==> config.mk <==
export PLATFORM = asap7
export DESIGN_NAME = tohost_monitor_flat
export DESIGN_NICKNAME = d
export VERILOG_FILES = /design/src/rtl/tohost_pkg.sv /design/src/rtl/tohost_monitor_if.sv /design/src/rtl/sat_counter.sv /design/src/rtl/tohost_monitor.sv /design/src/flat_wrapper.sv
export SDC_FILE = /design/constraint.sdc
export NUM_CORES = 1
export LEC_CHECK = 0
export ABC_AREA = 0
export CAP_MARGIN = 15
export CORE_MARGIN = 1
export CORE_UTILIZATION = 55
export CORNER = WC
export DETAILED_ROUTE_END_ITERATION = 7
export DONT_BUFFER_PORTS = 1
export HOLD_SLACK_MARGIN = 15.0
export PLACE_DENSITY = 0.79
export SLEW_MARGIN = 20
export SYNTH_ARGS = -nofsm -noshare
export SYNTH_HDL_FRONTEND = slang
export SYNTH_SLANG_ARGS = --single-unit
==> constraint.sdc <==
# times in ps, capacitances in fF
create_clock -name clk -period 580 [get_ports clk]
set_input_delay 29 -clock clk [delete_from_list [all_inputs] [get_ports clk]]
set_output_delay 29 -clock clk [all_outputs]
set_load 1 [all_outputs]
==> src/rtl/tohost_pkg.sv <==
// Shared definitions for the tohost test-status responder.
// Holds the state encoding (also the externally visible status code),
// default bus addresses and the status-window word offsets.
package tohost_pkg;

  localparam int unsigned ADDR_W = 32;
  localparam int unsigned DATA_W = 32;
  localparam int unsigned HALF_W = 16;

  // Values double as state_code and the status-window state word.
  typedef enum logic [2:0] {
    ST_RUN     = 3'd0,
    ST_PASS    = 3'd1,
    ST_FAIL    = 3'd2,
    ST_ERROR   = 3'd3,
    ST_TIMEOUT = 3'd4
  } state_t;

  localparam logic [ADDR_W-1:0] TOHOST_ADDR_D = 32'd32;
  localparam logic [ADDR_W-1:0] HALF_ADDR_D   = 32'd16;
  localparam logic [ADDR_W-1:0] STATUS_ADDR_D = 32'd48;

  localparam logic [ADDR_W-1:0] OFF_STATE  = 32'd0;
  localparam logic [ADDR_W-1:0] OFF_CYCLES = 32'd4;
  localparam logic [ADDR_W-1:0] OFF_HALF   = 32'd8;
  localparam logic [ADDR_W-1:0] OFF_ERR    = 32'd12;

endpackage

==> src/rtl/tohost_monitor_if.sv <==
// Data-memory bus between the RV32I core and the tohost monitor.
//   MemWrite  : store strobe (core -> monitor)
//   DataAdr   : byte address (core -> monitor)
//   WriteData : store data (core -> monitor)
//   ReadData  : combinational status readback (monitor -> core)
interface tohost_monitor_if;
  import tohost_pkg::*;

  logic              MemWrite;
  logic [ADDR_W-1:0] DataAdr;
  logic [DATA_W-1:0] WriteData;
  logic [DATA_W-1:0] ReadData;

  modport master (output MemWrite, output DataAdr, output WriteData, input ReadData);
  modport slave  (input MemWrite, input DataAdr, input WriteData, output ReadData);
endinterface

==> src/rtl/sat_counter.sv <==
// Saturating up-counter with synchronous clear.
//   clk : clock
//   clr : synchronous clear, dominates inc
//   inc : count enable; holds at all-ones once reached
//   q   : registered count
module sat_counter #(
  parameter int unsigned W = 32
) (
  input  logic         clk,
  input  logic         clr,
  input  logic         inc,
  output logic [W-1:0] q
);

  always_ff @(posedge clk) begin
    if (clr) begin
      q <= '0;
    end else if (inc && (q != '1)) begin
      q <= q + W'(1);
    end
  end

endmodule

==> src/rtl/tohost_monitor.sv <==
// Test-status responder on the RV32I data-memory write bus.
// Watches stores: tohost word ends the test (1 pass, 0 fail, else error),
// the half address is permitted traffic, anything else is an error.
// A watchdog forces TIMEOUT after TIMEOUT cycles in RUN (0 disables).
//   clk, reset : clock, synchronous active-high reset
//   bus        : slave side of the data-memory bus (ReadData combinational)
//   done, pass : terminal / passed flags
//   state_code : RUN=0 PASS=1 FAIL=2 ERROR=3 TIMEOUT=4
//   cycles     : saturating RUN cycle count
//   half_count : saturating count of half-address stores
//   last_half  : low half of the most recent half-address store
//   err_addr, err_data : first offending store
module tohost_monitor
  import tohost_pkg::*;
#(
  parameter logic [ADDR_W-1:0] TOHOST_ADDR = TOHOST_ADDR_D,
  parameter logic [ADDR_W-1:0] HALF_ADDR   = HALF_ADDR_D,
  parameter logic [ADDR_W-1:0] STATUS_ADDR = STATUS_ADDR_D,
  parameter int unsigned       TIMEOUT     = 100000,
  parameter int unsigned       CNT_W       = 32
) (
  input  logic              clk,
  input  logic              reset,
  tohost_monitor_if.slave   bus,
  output logic              done,
  output logic              pass,
  output logic [2:0]        state_code,
  output logic [CNT_W-1:0]  cycles,
  output logic [CNT_W-1:0]  half_count,
  output logic [HALF_W-1:0] last_half,
  output logic [ADDR_W-1:0] err_addr,
  output logic [DATA_W-1:0] err_data
);

  // Count value seen at the edge on which the watchdog fires.
  localparam logic [CNT_W-1:0] WD_LAST = CNT_W'(TIMEOUT - 1);

  state_t state_q, state_d;
  logic   cyc_inc_c, half_inc_c, err_cap_c;

  // Next-state decode: stores only matter while in RUN.
  always_comb begin
    state_d    = state_q;
    cyc_inc_c  = 1'b0;
    half_inc_c = 1'b0;
    err_cap_c  = 1'b0;
    if (state_q == ST_RUN) begin
      cyc_inc_c = 1'b1;
      if (bus.MemWrite) begin
        if (bus.DataAdr == TOHOST_ADDR) begin
          if (bus.WriteData == 32'd1) begin
            state_d = ST_PASS;
          end else if (bus.WriteData == 32'd0) begin
            state_d = ST_FAIL;
          end else begin
            state_d   = ST_ERROR;
            err_cap_c = 1'b1;
          end
        end else if (bus.DataAdr == HALF_ADDR) begin
          half_inc_c = 1'b1;
        end else begin
          state_d   = ST_ERROR;
          err_cap_c = 1'b1;
        end
      end
      // A terminating store on the expiry edge wins over the watchdog.
      if ((TIMEOUT != 0) && (state_d == ST_RUN) && (cycles == WD_LAST)) begin
        state_d = ST_TIMEOUT;
      end
    end
  end

  // State, flags and capture registers.
  always_ff @(posedge clk) begin
    if (reset) begin
      state_q   <= ST_RUN;
      done      <= 1'b0;
      pass      <= 1'b0;
      last_half <= '0;
      err_addr  <= '0;
      err_data  <= '0;
    end else begin
      state_q <= state_d;
      done    <= (state_d != ST_RUN);
      pass    <= (state_d == ST_PASS);
      if (half_inc_c) begin
        last_half <= bus.WriteData[HALF_W-1:0];
      end
      if (err_cap_c) begin
        err_addr <= bus.DataAdr;
        err_data <= bus.WriteData;
      end
    end
  end

  assign state_code = state_q;

  sat_counter #(.W(CNT_W)) u_cycles (
    .clk (clk),
    .clr (reset),
    .inc (cyc_inc_c),
    .q   (cycles)
  );

  sat_counter #(.W(CNT_W)) u_half (
    .clk (clk),
    .clr (reset),
    .inc (half_inc_c),
    .q   (half_count)
  );

  // Status window readback; zero everywhere else.
  always_comb begin
    bus.ReadData = '0;
    if (bus.DataAdr == STATUS_ADDR + OFF_STATE) begin
      bus.ReadData = {29'b0, state_q};
    end else if (bus.DataAdr == STATUS_ADDR + OFF_CYCLES) begin
      bus.ReadData = 32'(cycles);
    end else if (bus.DataAdr == STATUS_ADDR + OFF_HALF) begin
      bus.ReadData = 32'(half_count);
    end else if (bus.DataAdr == STATUS_ADDR + OFF_ERR) begin
      bus.ReadData = err_addr;
    end
  end

endmodule

==> src/flat_wrapper.sv <==
// flat-port wrapper written by rule: the top's interface ports become plain ports
module tohost_monitor_flat import tohost_pkg::*;
#(
  parameter logic [ADDR_W-1:0] TOHOST_ADDR = TOHOST_ADDR_D,
  parameter logic [ADDR_W-1:0] HALF_ADDR   = HALF_ADDR_D,
  parameter logic [ADDR_W-1:0] STATUS_ADDR = STATUS_ADDR_D,
  parameter int unsigned       TIMEOUT     = 100000,
  parameter int unsigned       CNT_W       = 32
)
  (clk, reset, done, pass, state_code, cycles, half_count, last_half, err_addr, err_data, bus_MemWrite, bus_DataAdr, bus_WriteData, bus_ReadData);
  tohost_monitor_if bus_i ();
  input  logic clk;
  input  logic reset;
  output logic done;
  output logic pass;
  output logic [2:0] state_code;
  output logic [CNT_W-1:0] cycles;
  output logic [CNT_W-1:0] half_count;
  output logic [HALF_W-1:0] last_half;
  output logic [ADDR_W-1:0] err_addr;
  output logic [DATA_W-1:0] err_data;
  input wire logic [$bits(bus_i.MemWrite)-1:0] bus_MemWrite;
  input wire logic [$bits(bus_i.DataAdr)-1:0] bus_DataAdr;
  input wire logic [$bits(bus_i.WriteData)-1:0] bus_WriteData;
  output wire logic [$bits(bus_i.ReadData)-1:0] bus_ReadData;
  assign bus_i.MemWrite = bus_MemWrite;
  assign bus_i.DataAdr = bus_DataAdr;
  assign bus_i.WriteData = bus_WriteData;
  assign bus_ReadData = bus_i.ReadData;
  tohost_monitor #(.TOHOST_ADDR(TOHOST_ADDR), .HALF_ADDR(HALF_ADDR), .STATUS_ADDR(STATUS_ADDR), .TIMEOUT(TIMEOUT), .CNT_W(CNT_W)) u_core (.clk(clk), .reset(reset), .bus(bus_i), .done(done), .pass(pass), .state_code(state_code), .cycles(cycles), .half_count(half_count), .last_half(last_half), .err_addr(err_addr), .err_data(err_data));
endmodule
== Word level (Yosys, flattened, before mapping) ==
Index checks and enable logic that the tools add are counted.
Operators by class
  $add $sub $neg: 2
  multiplexer cells: 23
  reductions and logical operators: 7
  equality and inequality tests: 11
Operators with widths (count)
  32-bit by 6-bit == test with 1-bit output, second input constant: 5
  32-bit two-way mux: 4
  32-bit by 1-bit adder with 32-bit output, second input constant: 2
  32-bit != test, second input constant: 2
  32-bit by 1-bit == test with 1-bit output, second input constant: 1
  32-bit by 17-bit == test with 1-bit output, second input constant: 1
  32-bit by 5-bit == test with 1-bit output, second input constant: 1
  32-bit logical NOT: 1
  3-bit two-way mux: 7
  1-bit two-way mux: 12
  3-bit logical NOT: 2
  3-bit by 1-bit == test with 1-bit output, second input constant: 1
  1-bit logical AND: 3
  3-bit nonzero test: 1
Word-level totals
  flip-flop bits (word level): 149
  word-level logic and storage cells: 51
  output and inout port bits: 181

== Depth between registers and ports, before layout ==
Gate-level depths: netlist of the first run.
  word-level depth: 11
  gate-level depth with buffers: 10
  mapped depth without buffers: 7

== Cells and area by module ==
A second synthesis of the first run with hierarchy kept.
Second synthesis, totals
  cell total of the unflattened synthesis: 976
  area total of the unflattened synthesis: 120.577 um2
Modules (own cells, without submodules)
  tohost_monitor: area an instance 68.876 um2, times used 1, cells an instance 564
  sat_counter: area an instance 25.850 um2, times used 2, cells an instance 206

== Worst setup path after synthesis of the first run ==
OpenSTA, ideal clock, no wires.
  kind: register to register
  start point: reg u_core.u_cycles.q[12]
  end point: reg u_core.u_cycles.q[18]
  slack: 22.6 ps
  library setup time: 28.4 ps
  stages on the path, launching flop included: 10
  buffers on the path: 2
  arrival: 529.0 ps
  path through: DFFHQNx1 -> OR4x1 -> OR5x1 -> BUFx2 -> OA31x2 -> NAND2x1 -> BUFx2 -> NOR2x1 -> OR3x1 -> INVx1
On the way
  longest elaborated chain between the ends: 2
  elaborated cells on any way between the ends: 3
  classes of those cells: 1 x add/sub; 1 x eq/ne; 1 x reduce/logical
Ends and longest elaborated chain
  from (decl): line sat_counter.sv:12  | output logic [W-1:0] q
  from (signal assigned): line sat_counter.sv:19  | q <= q + W'(1);
  parallel branches: the longest is 2 deep, another holds 32-bit by 1-bit adder with 32-bit output
Several ways; the timed one is not identified.
A chain may end at the register's enable or synchronous reset.

== Worst setup path in the final report of the first run ==
  start point: reg u_core.u_cycles.q[13]
  end point: reg u_core.u_cycles.q[17]
The elaborated chain is that of the path after synthesis.

==> results.yml, run 1 <==
status:
  status: "finished, final reports clean"
critical_path:
  arrival_ps: 677
  endpoint_kind: "flop"
  cp-start-kind: "flop"
  r2r-start: "u_core.u_cycles.q[13]"
  critical_path_required_ps: 692
  rrSetupSlack_ps: 16
  setup.worst_path.start: "u_core.u_cycles.q[13]"
  crit_fanout: 10
  critical_path_class: "flop to flop"
drt:
  vias: 10700
  first_iter_violations: 273
  antenna_left: 0
  drc_errors: 0
  wl_mm: 3.68
  wl_per_cell_um: 2.75
  vias_per_cell: 7.97
  drtPass1Iterations: 4
synthesis:
  yosys_warnings: 1
  synth_top_cell_area_share: 0.362
  synth_top_area_cell: "DFFHQNx1"
  synth-seq-cells: 149
  syn_nets: 1106
  ys.flop_type: "DFFHQNx1"
  yosys-top-cells-area: "DFFHQNx1, OA211x2, BUFx2"
  yosysSeqAreaShare: 0.362
  ys_async_sr_fraction: 0
  synthCells: 1039
  synth.distinct_cells: 29
  syn_area_um2: 120
  avgSynthCellArea_um2: 0.115
timing:
  slew_headroom: 0.334
  grt_setup_unrepaired: "no"
  hold_violations: 0
  worst_pin_slew_ps: 213
  fin_crit_sh: 0.973
  fin_skew_ps: 9.33
  setup-violations-final: 0
  finalCriticalPeriod_ps: 564
  drv_slew: 0
  layout_setup_ws_ps: 15.5
  clock.fmax_mhz: 1770
  finalSetupTns_ps: 0
cts:
  post_cts.repair.setup_buffers: 0
  cts_tree: "done"
  clockBufferDepth: 2
  cts-root-buf: "BUFx4"
  cts_buffers: 17
  clkLatencyLatePin_ps: 124
  clock_sinks: 149
  clkTransAtPathRegs_ps: 24
  htree_levels: 4
floorplan:
  dieArea_um2: 281
  die_height_um: 16.8
  die_w_um: 16.8
  ioPinCount: 248
  coreArea_um2: 214
  rows: 54
  initial_core_util: 0.560
placement:
  gp_congestion: 0.639
  io_buffers: 0
  place_hpwl_mm: 2.30
  place_ws_ps: 27.9
cells_and_area:
  area_delta_synth_final_pct: 17.4
  regArea_um2: 43.4
  nets: 1285
  final_cell_mix: "BUFx2, INVx1, DFFHQNx1, OA211x2, NAND2x1"
  layout_commonest_cell: "BUFx2"
  diodes: 0
  multi_input_area_um2: 57.9
  nFillCells: 989
  drive_gt1_frac: 0.458
pwr:
  peakVddDrop_uv: 1960
  p_leak_nw: 1850
  p_per_area_nw_per_um2: 4440
hold_path:
  hold_path.class: "primary input to flop"
  min-delay-start: "reset"
grt:
  gr-total-overflow: 0
  grt_max_degree: 97
  grt_pass1_vias: 9140
  grt_first_pass_wirelength_mm: 5.08
  grt.total_usage: 0.145
job:
  cap_violations: 0
## where the power goes
| group | total (W) | internal (W) | switching (W) |
|---|---|---|---|
| clock | 0.000250 | 0.000153 | 0.0000971 |
| sequential | 0.000267 | 0.000260 | 0.00000708 |
| combinational | 0.000107 | 0.0000571 | 0.0000488 |
| total | 0.000625 | 0.000470 | 0.000153 |
## cell usage after synthesis, drive strengths merged, types with 5 or more instances
master and n:
OR3 46, XNOR2 12, OR4 40, BUF 159
NOR2 11, AND3 62, NOR3 7, INV 158
OR2 22, OA21 46, OA211 119, AND5 5
NAND2 80, AND2 13, AO21 69, DFFHQN 149
OR5 13, OAI21 13
## layer usage
layer	up-vias	wire [um]	global-route usage
M7	-	17	0.00363
M2	5458	1070	0.280
M3	1159	1780	0.304
M5	8	196	0.0375
M6	6	1	0.000223
M4	212	609	0.0832
M1	3810	-	-
## path summary, 6_finish.rpt
kind                            to  cells after the start
max          u_core.u_cycles.q[17]                      8
min          u_core.u_cycles.q[18]                      5
max reg2reg  u_core.u_cycles.q[17]                      8
min reg2reg    u_core.u_half.q[16]                      1
## critical path, cell delays in order (launching register included)
cell,delay [ps]
DFFHQNx1,84
OR4x1,81
OR5x1,102
OA31x2,69
NAND2x1,49
BUFx3,54
OR4x1,41
NAND2x1,16
OA211x2,54
## registers in the layout (all words and copies together) (netlist names)
register           flops
u_core.err_addr       32
u_core.u_half.q       32
u_core.done            1
u_core.last_half      16
u_core.err_data       32
u_core.state_code      3
u_core.u_cycles.q     32
u_core.pass            1
## layout make-up
| type | instances | share of cell area |
|---|---|---|
| multi-input combinational | 573 | 0.411 |
| clock inverter | 7 | 0.00456 |
| timing repair buffer | 319 | 0.167 |
| sequential | 149 | 0.309 |
| tap | 108 | 0.0224 |
| inverter | 158 | 0.0494 |
| clock buffer | 23 | 0.0367 |
## stage by stage
step                std cells  utilization  cell area [um2]  hold slack (ps)  power, W
finish                   1337        0.657              141             20.5  0.000625
global route             1337        0.657              141             15.3  0.000637
CTS                      1269        0.634              136            -19.9  0.000613
detailed placement       1026        0.535              114             26.0  0.000346
global placement         1026        0.535              114             25.2  0.000346
floorplan                1039            -              120             22.6  0.000353
## logic make-up after synthesis
logic type | count (synthesis) | synth area share
flops | 149 | 0.362
simple gates | 304 | 0.236
compound gates | 257 | 0.230
xor+xnor | 12 | 0.0160
buf+inv | 317 | 0.155
## what timing repair did
item / in CTS / in global routing
setup endpoints to repair: 0 / 1
resized for setup: 0 / 0
hold buffers: 213 / 68
hold endpoints to repair: 113 / 35
Note: power is estimated with default switching activity, not from simulation.
==> run 2: changes to the inputs <==
--- a/config.mk
+++ b/config.mk
@@ -13,7 +13,9 @@
 export DETAILED_ROUTE_END_ITERATION = 7
 export DONT_BUFFER_PORTS = 1
 export HOLD_SLACK_MARGIN = 15.0
+export MAX_ROUTING_LAYER = M5
 export PLACE_DENSITY = 0.79
+export SETUP_SLACK_MARGIN = 20.0
 export SLEW_MARGIN = 20
 export SYNTH_ARGS = -nofsm -noshare
 export SYNTH_HDL_FRONTEND = slang
==> results.yml, run 2 (same netlist as run 1, synthesis figures left out) <==
pwr:
  p_comb_frac: 0.170
  clkPwrFrac: 0.410
  peakVddDrop_uv: 2450
  p_per_area_nw_per_um2: 4510
  seq_power_share: 0.419
  switchingPower_w: 0.000151
  sw_frac_of_total: 0.236
  p_int_w: 0.000485
  p_leak_nw: 1860
  p_total_w: 0.000637
cts:
  clkTransAtPathRegs_ps: 23
  clockBufferDepth: 2
  cts_buffers: 17
  cts_tree: "done"
  clkLatencyLatePin_ps: 124
  clock_sinks: 149
  cts-root-buf: "BUFx4"
  htree_levels: 4
drt:
  first_iter_violations: 309
  drc_errors: 0
  wl_mm: 3.67
  dr_wl_m4_um: 594
  vias: 10600
  routedLengthm2_mm: 1.07
  drtPass1Iterations: 4
  vias_per_cell: 7.89
  wl_per_cell_um: 2.74
  dr_wl_m3_mm: 1.82
  antenna_left: 0
critical_path:
  crit_fanout: 29
  critical_path_required_ps: 551
  crit_family: "simple AND/OR/NAND/NOR gates"
  cp-start-kind: "primary input"
  rrSetupSlack_ps: 45
  path_cells: "OR4x1 > OR5x1 > OR4x1 > OR4x1 > NOR2x1 > BUFx3 > OA21x2"
  path_common_cell: "OR4x1"
  crit_buf_inv: 1
  endpoint_kind: "primary output"
  critical_path_class: "primary input to primary output"
  slowest_delay_ps: 95
  arrival_ps: 510
  crit_slowest_cell: "OR5x1"
timing:
  worst_pin_slew_ps: 204
  fin_crit_sh: 0.930
  clock.fmax_mhz: 1850
  hold_violations: 0
  slew_headroom: 0.362
  layout_setup_ws_ps: 40.6
  grt_setup_unrepaired: "no"
  fin_skew_ps: 9.21
  setup-violations-final: 0
  finalCriticalPeriod_ps: 539
  drv_slew: 0
  finalSetupTns_ps: 0
floorplan:
  ioPinCount: 248
  coreArea_um2: 214
  initial_core_util: 0.560
  dieArea_um2: 281
  rows: 54
  die_height_um: 16.8
  die_w_um: 16.8
cells_and_area:
  drive_gt1_frac: 0.460
  multi_input_area_um2: 57.9
  final_cell_mix: "BUFx2, INVx1, DFFHQNx1, OA211x2, NAND2x1"
  layout_commonest_cell: "BUFx2"
  area_delta_synth_final_pct: 17.7
  nFillCells: 1020
  regArea_um2: 43.4
  nets: 1285
  fin_cells: 1339
  diodes: 0
placement:
  dp_cells: 1022
  place_ws_ps: 26.8
  io_buffers: 0
  gp_congestion: 0.726
  place_hpwl_mm: 2.31
grt:
  grt_first_pass_wirelength_mm: 5.01
  gr-total-overflow: 0
  grt_pass1_vias: 8910
  grt.total_usage: 0.186
  grt_max_degree: 97
job:
  cap_violations: 0
status:
  status: "finished, final reports clean"
hold_path:
  hold_path.class: "primary input to flop"
## run 2: changes by cell type in the layout (fill, tap and decap cells not counted)
cell / delta
BUFx2: +2
BUFx3: +1
INVx3: -1
INVx6: -1
INVx5: -3
NAND2x2: +1
BUFx5: -1
NAND2x1: -1
BUFx4f: +4
BUFx10: +1
## run 2: cell type report
class	instances	share of cell area
Clock buffer	30	0.0424
Sequential cell	149	0.308
Multi-Input combinational cell	573	0.410
Clock inverter	2	0.00103
Tap cell	108	0.0223
Timing Repair Buffer	319	0.167
Inverter	158	0.0493
## run 2: worst reg2reg max path: stages (launching register included)
cell and delay [ps]:
DFFHQNx1 99, OR4x1 75, OR5x1 94, NOR3x1 29, OR3x1 35, BUFx6f 47, OR4x1 70, NOR3x1 36
OA21x2 41
## run 2: per-stage QoR
step | util | hold WS [ps] | cell area [um2]
4_1_cts | 0.634 | -18.9 | 136
6_report | 0.659 | 22.8 | 141
3_3_place_gp | 0.533 | 25.4 | 114
3_5_place_dp | 0.533 | 25.9 | 114
5_1_grt | 0.659 | 15.0 | 141
2_1_floorplan | - | 22.6 | 120
## run 2: worst paths after layout
path,startpoint,endpoint,cells after the start
max,bus_DataAdr[27],bus_ReadData[5],7
min,bus_MemWrite,u_core.state_code[1],6
max reg2reg,u_core.u_half.q[22],u_core.u_half.q[31],8
min reg2reg,u_core.u_half.q[12],u_core.u_half.q[12],1
## run 2: power by group through the flow
stage               Sequential, W  Combinational (W)  Clock, W
floorplan                0.000274          0.0000794         0
global placement         0.000274          0.0000715         0
detailed placement       0.000275          0.0000720         0
CTS                      0.000267          0.0000968  0.000259
global route             0.000268           0.000112  0.000267
finish                   0.000267           0.000109  0.000261
## run 2: timing repair
action | CTS | global route
endpoints found under the setup margin | 0 | 4
setup buffers | 0 | 3
gates resized for setup | 0 | 1
hold buffers | 213 | 69
endpoints found under the hold margin | 112 | 35
## run 2: routing by layer
| metal | share of wire | vias to the layer above | global-route usage |
|---|---|---|---|
| M1 | - | 3812 | - |
| M2 | 0.29 | 5507 | 0.280 |
| M3 | 0.50 | 1056 | 0.297 |
| M4 | 0.16 | 192 | 0.0857 |
| M5 | 0.050 | 0 | 0.0351 |
| M6 | 0 | 0 | - |
| M7 | 0 | - | - |
==> run 3: changes to the inputs <==
--- a/config.mk
+++ b/config.mk
@@ -5,7 +5,7 @@
 export SDC_FILE = /design/constraint.sdc
 export NUM_CORES = 1
 export LEC_CHECK = 0
-export ABC_AREA = 0
+export ABC_AREA = 1
 export CAP_MARGIN = 15
 export CORE_MARGIN = 1
 export CORE_UTILIZATION = 55
==> results.yml, run 3 <==
status:
  status: "finished, final reports clean"
hold_path:
  min-delay-start: "bus_WriteData[18]"
  hold_path.class: "primary input to flop"
cts:
  clkTransAtPathRegs_ps: 30
  clkLatencyLatePin_ps: 128
  htree_levels: 4
  clockBufferDepth: 2
  clock_sinks: 149
  post_cts.repair.setup_buffers: 0
  cts-root-buf: "BUFx4"
  cts_tree: "done"
  cts_buffers: 17
critical_path:
  crit_buf_inv: 2
  crit_fanout: 16
  r2r-start: "u_core.state_code[2]"
  critical_path_class: "flop to flop"
  arrival_ps: 658
  critical_path_required_ps: 688
  slowest_delay_ps: 101
  crit_family: "simple AND/OR/NAND/NOR gates"
  crit_slowest_cell: "DFFHQNx1"
  cp-start-kind: "flop"
  endpoint_kind: "flop"
  setup.worst_path.start: "u_core.state_code[2]"
  path_cells: "AND3x1 > AND2x2 > AND2x2 > BUFx2 > OA21x2 > OA21x2 > BUFx2"
timing:
  fin_skew_ps: 10.0
  fin_crit_sh: 0.948
  finalSetupTns_ps: 0
  slew_headroom: 0.478
  layout_setup_ws_ps: 30.4
  setup-violations-final: 0
  grt_setup_unrepaired: "no"
  hold_violations: 0
  clock.fmax_mhz: 1820
  drv_slew: 0
  worst_pin_slew_ps: 167
  finalCriticalPeriod_ps: 550
synthesis:
  ys_async_sr_fraction: 0
  synth.distinct_cells: 38
  synth_top_cell_area_share: 0.311
  synth-seq-cells: 149
  synthCells: 1195
  yosysMostFrequentCell: "INVx1"
  yosys_warnings: 1
  synth_top_cells_by_count: "INVx1, DFFHQNx1, AOI21x1"
  avgSynthCellArea_um2: 0.117
  syn_nets: 1262
  synth_top_area_cell: "DFFHQNx1"
  yosysSeqAreaShare: 0.311
  yosys-top-cells-area: "DFFHQNx1, AOI21x1, OA21x2"
  ys.flop_type: "DFFHQNx1"
  syn_area_um2: 140
floorplan:
  die_height_um: 17.9
  initial_core_util: 0.562
  ioPinCount: 248
  coreArea_um2: 249
  rows: 58
  die_w_um: 17.9
  dieArea_um2: 322
job:
  cap_violations: 0
pwr:
  peakVddDrop_uv: 1880
  p_leak_nw: 2270
  p_total_w: 0.000623
  p_per_area_nw_per_um2: 3600
grt:
  grt.total_usage: 0.184
  grt_first_pass_wirelength_mm: 5.79
  grt_max_degree: 52
  grt_pass1_vias: 10600
  gr-total-overflow: 0
drt:
  drtPass1Iterations: 4
  first_iter_violations: 199
  antenna_left: 0
  drc_errors: 0
  wl_per_cell_um: 2.57
  vias_per_cell: 7.33
  wl_mm: 4.29
  vias: 12200
placement:
  place_hpwl_mm: 2.56
  io_buffers: 0
  place_ws_ps: 59.6
  dpl_cell_area_um2: 140
  gp_congestion: 0.622
cells_and_area:
  drive_gt1_frac: 0.428
  nets: 1603
  final_area_um2: 173
  final_cell_mix: "BUFx2, INVx1, DFFHQNx1, AOI21x1, OA21x2"
  nFillCells: 1061
  diodes: 0
  layout_commonest_cell: "BUFx2"
  regArea_um2: 43.4
  multi_input_area_um2: 79.3
  area_delta_synth_final_pct: 24.1
-- run 3: changes by cell type in the layout (fill, tap and decap cells not counted), sizes merged, moves of 51 or more --
cell   delta
OAI21    +78
INV      +85
BUF      +51
OA211   -118
AOI21   +120
NOR2     +77
OA21     +62
-- run 3: worst register-to-register path: stages (launching register included) --
cell and delay (ps):
DFFHQNx1 101, AND3x1 75, AND2x2 66, AND2x2 78
BUFx2 86, OA21x2 61, OA21x2 34, BUFx2 29
-- run 3: logic make-up after synthesis --
| logic type | share of synthesized area |
|---|---|
| AO/OA/AOI/OAI | 0.296 |
| XOR/XNOR | 0.0218 |
| buffers and inverters | 0.121 |
| flip-flops | 0.311 |
| AND/OR/NAND/NOR | 0.250 |
-- run 3: area by class of cell --
| class | instances | share of cell area |
|---|---|---|
| multi-input combinational | 744 | 0.457 |
| sequential | 149 | 0.251 |
| timing repair buffer | 383 | 0.165 |
| inverter | 241 | 0.0641 |
| clock inverter | 15 | 0.0238 |
| tap | 116 | 0.0195 |
| clock buffer | 17 | 0.0194 |
-- run 3: path summary, 6_finish.rpt --
| check | endpoint | slack, ps | cells after the start |
|---|---|---|---|
| setup / recovery | u_core.last_half[11] | 30 | 7 |
| hold / removal | u_core.err_data[18] | 20 | 6 |
| setup reg to reg | u_core.last_half[11] | 30 | 7 |
| hold reg to reg | u_core.u_half.q[24] | 89 | 1 |
-- run 3: where the power goes --
part	internal, W	switching (W)
clock network	0.000115	0.000126
registers	0.000256	0.00000430
logic	0.0000476	0.0000718
-- run 3: routing by layer --
layer | wire length [um] | vias up | global-route usage
M1 | - | 4513 | -
M2 | 1280 | 6350 | 0.291
M3 | 2150 | 1130 | 0.291
M4 | 634 | 219 | 0.0706
M5 | 223 | 0 | 0.0397
M6 | 0 | 0 | -
M7 | 0 | - | -
-- run 3: through the flow --
step,instances,hold WS (ps),utilization
2_1_floorplan,1195,36.0,-
3_3_place_gp,1275,32.8,0.561
3_5_place_dp,1275,32.9,0.561
4_1_cts,1569,-46.6,0.669
5_1_grt,1665,14.1,0.697
6_report,1665,19.7,0.697
-- run 3: repair_timing --
item                                    in CTS  in global routing
hold endpoints to repair                   145                 53
hold buffers                               262                 96
endpoints found under the setup margin       0                  0
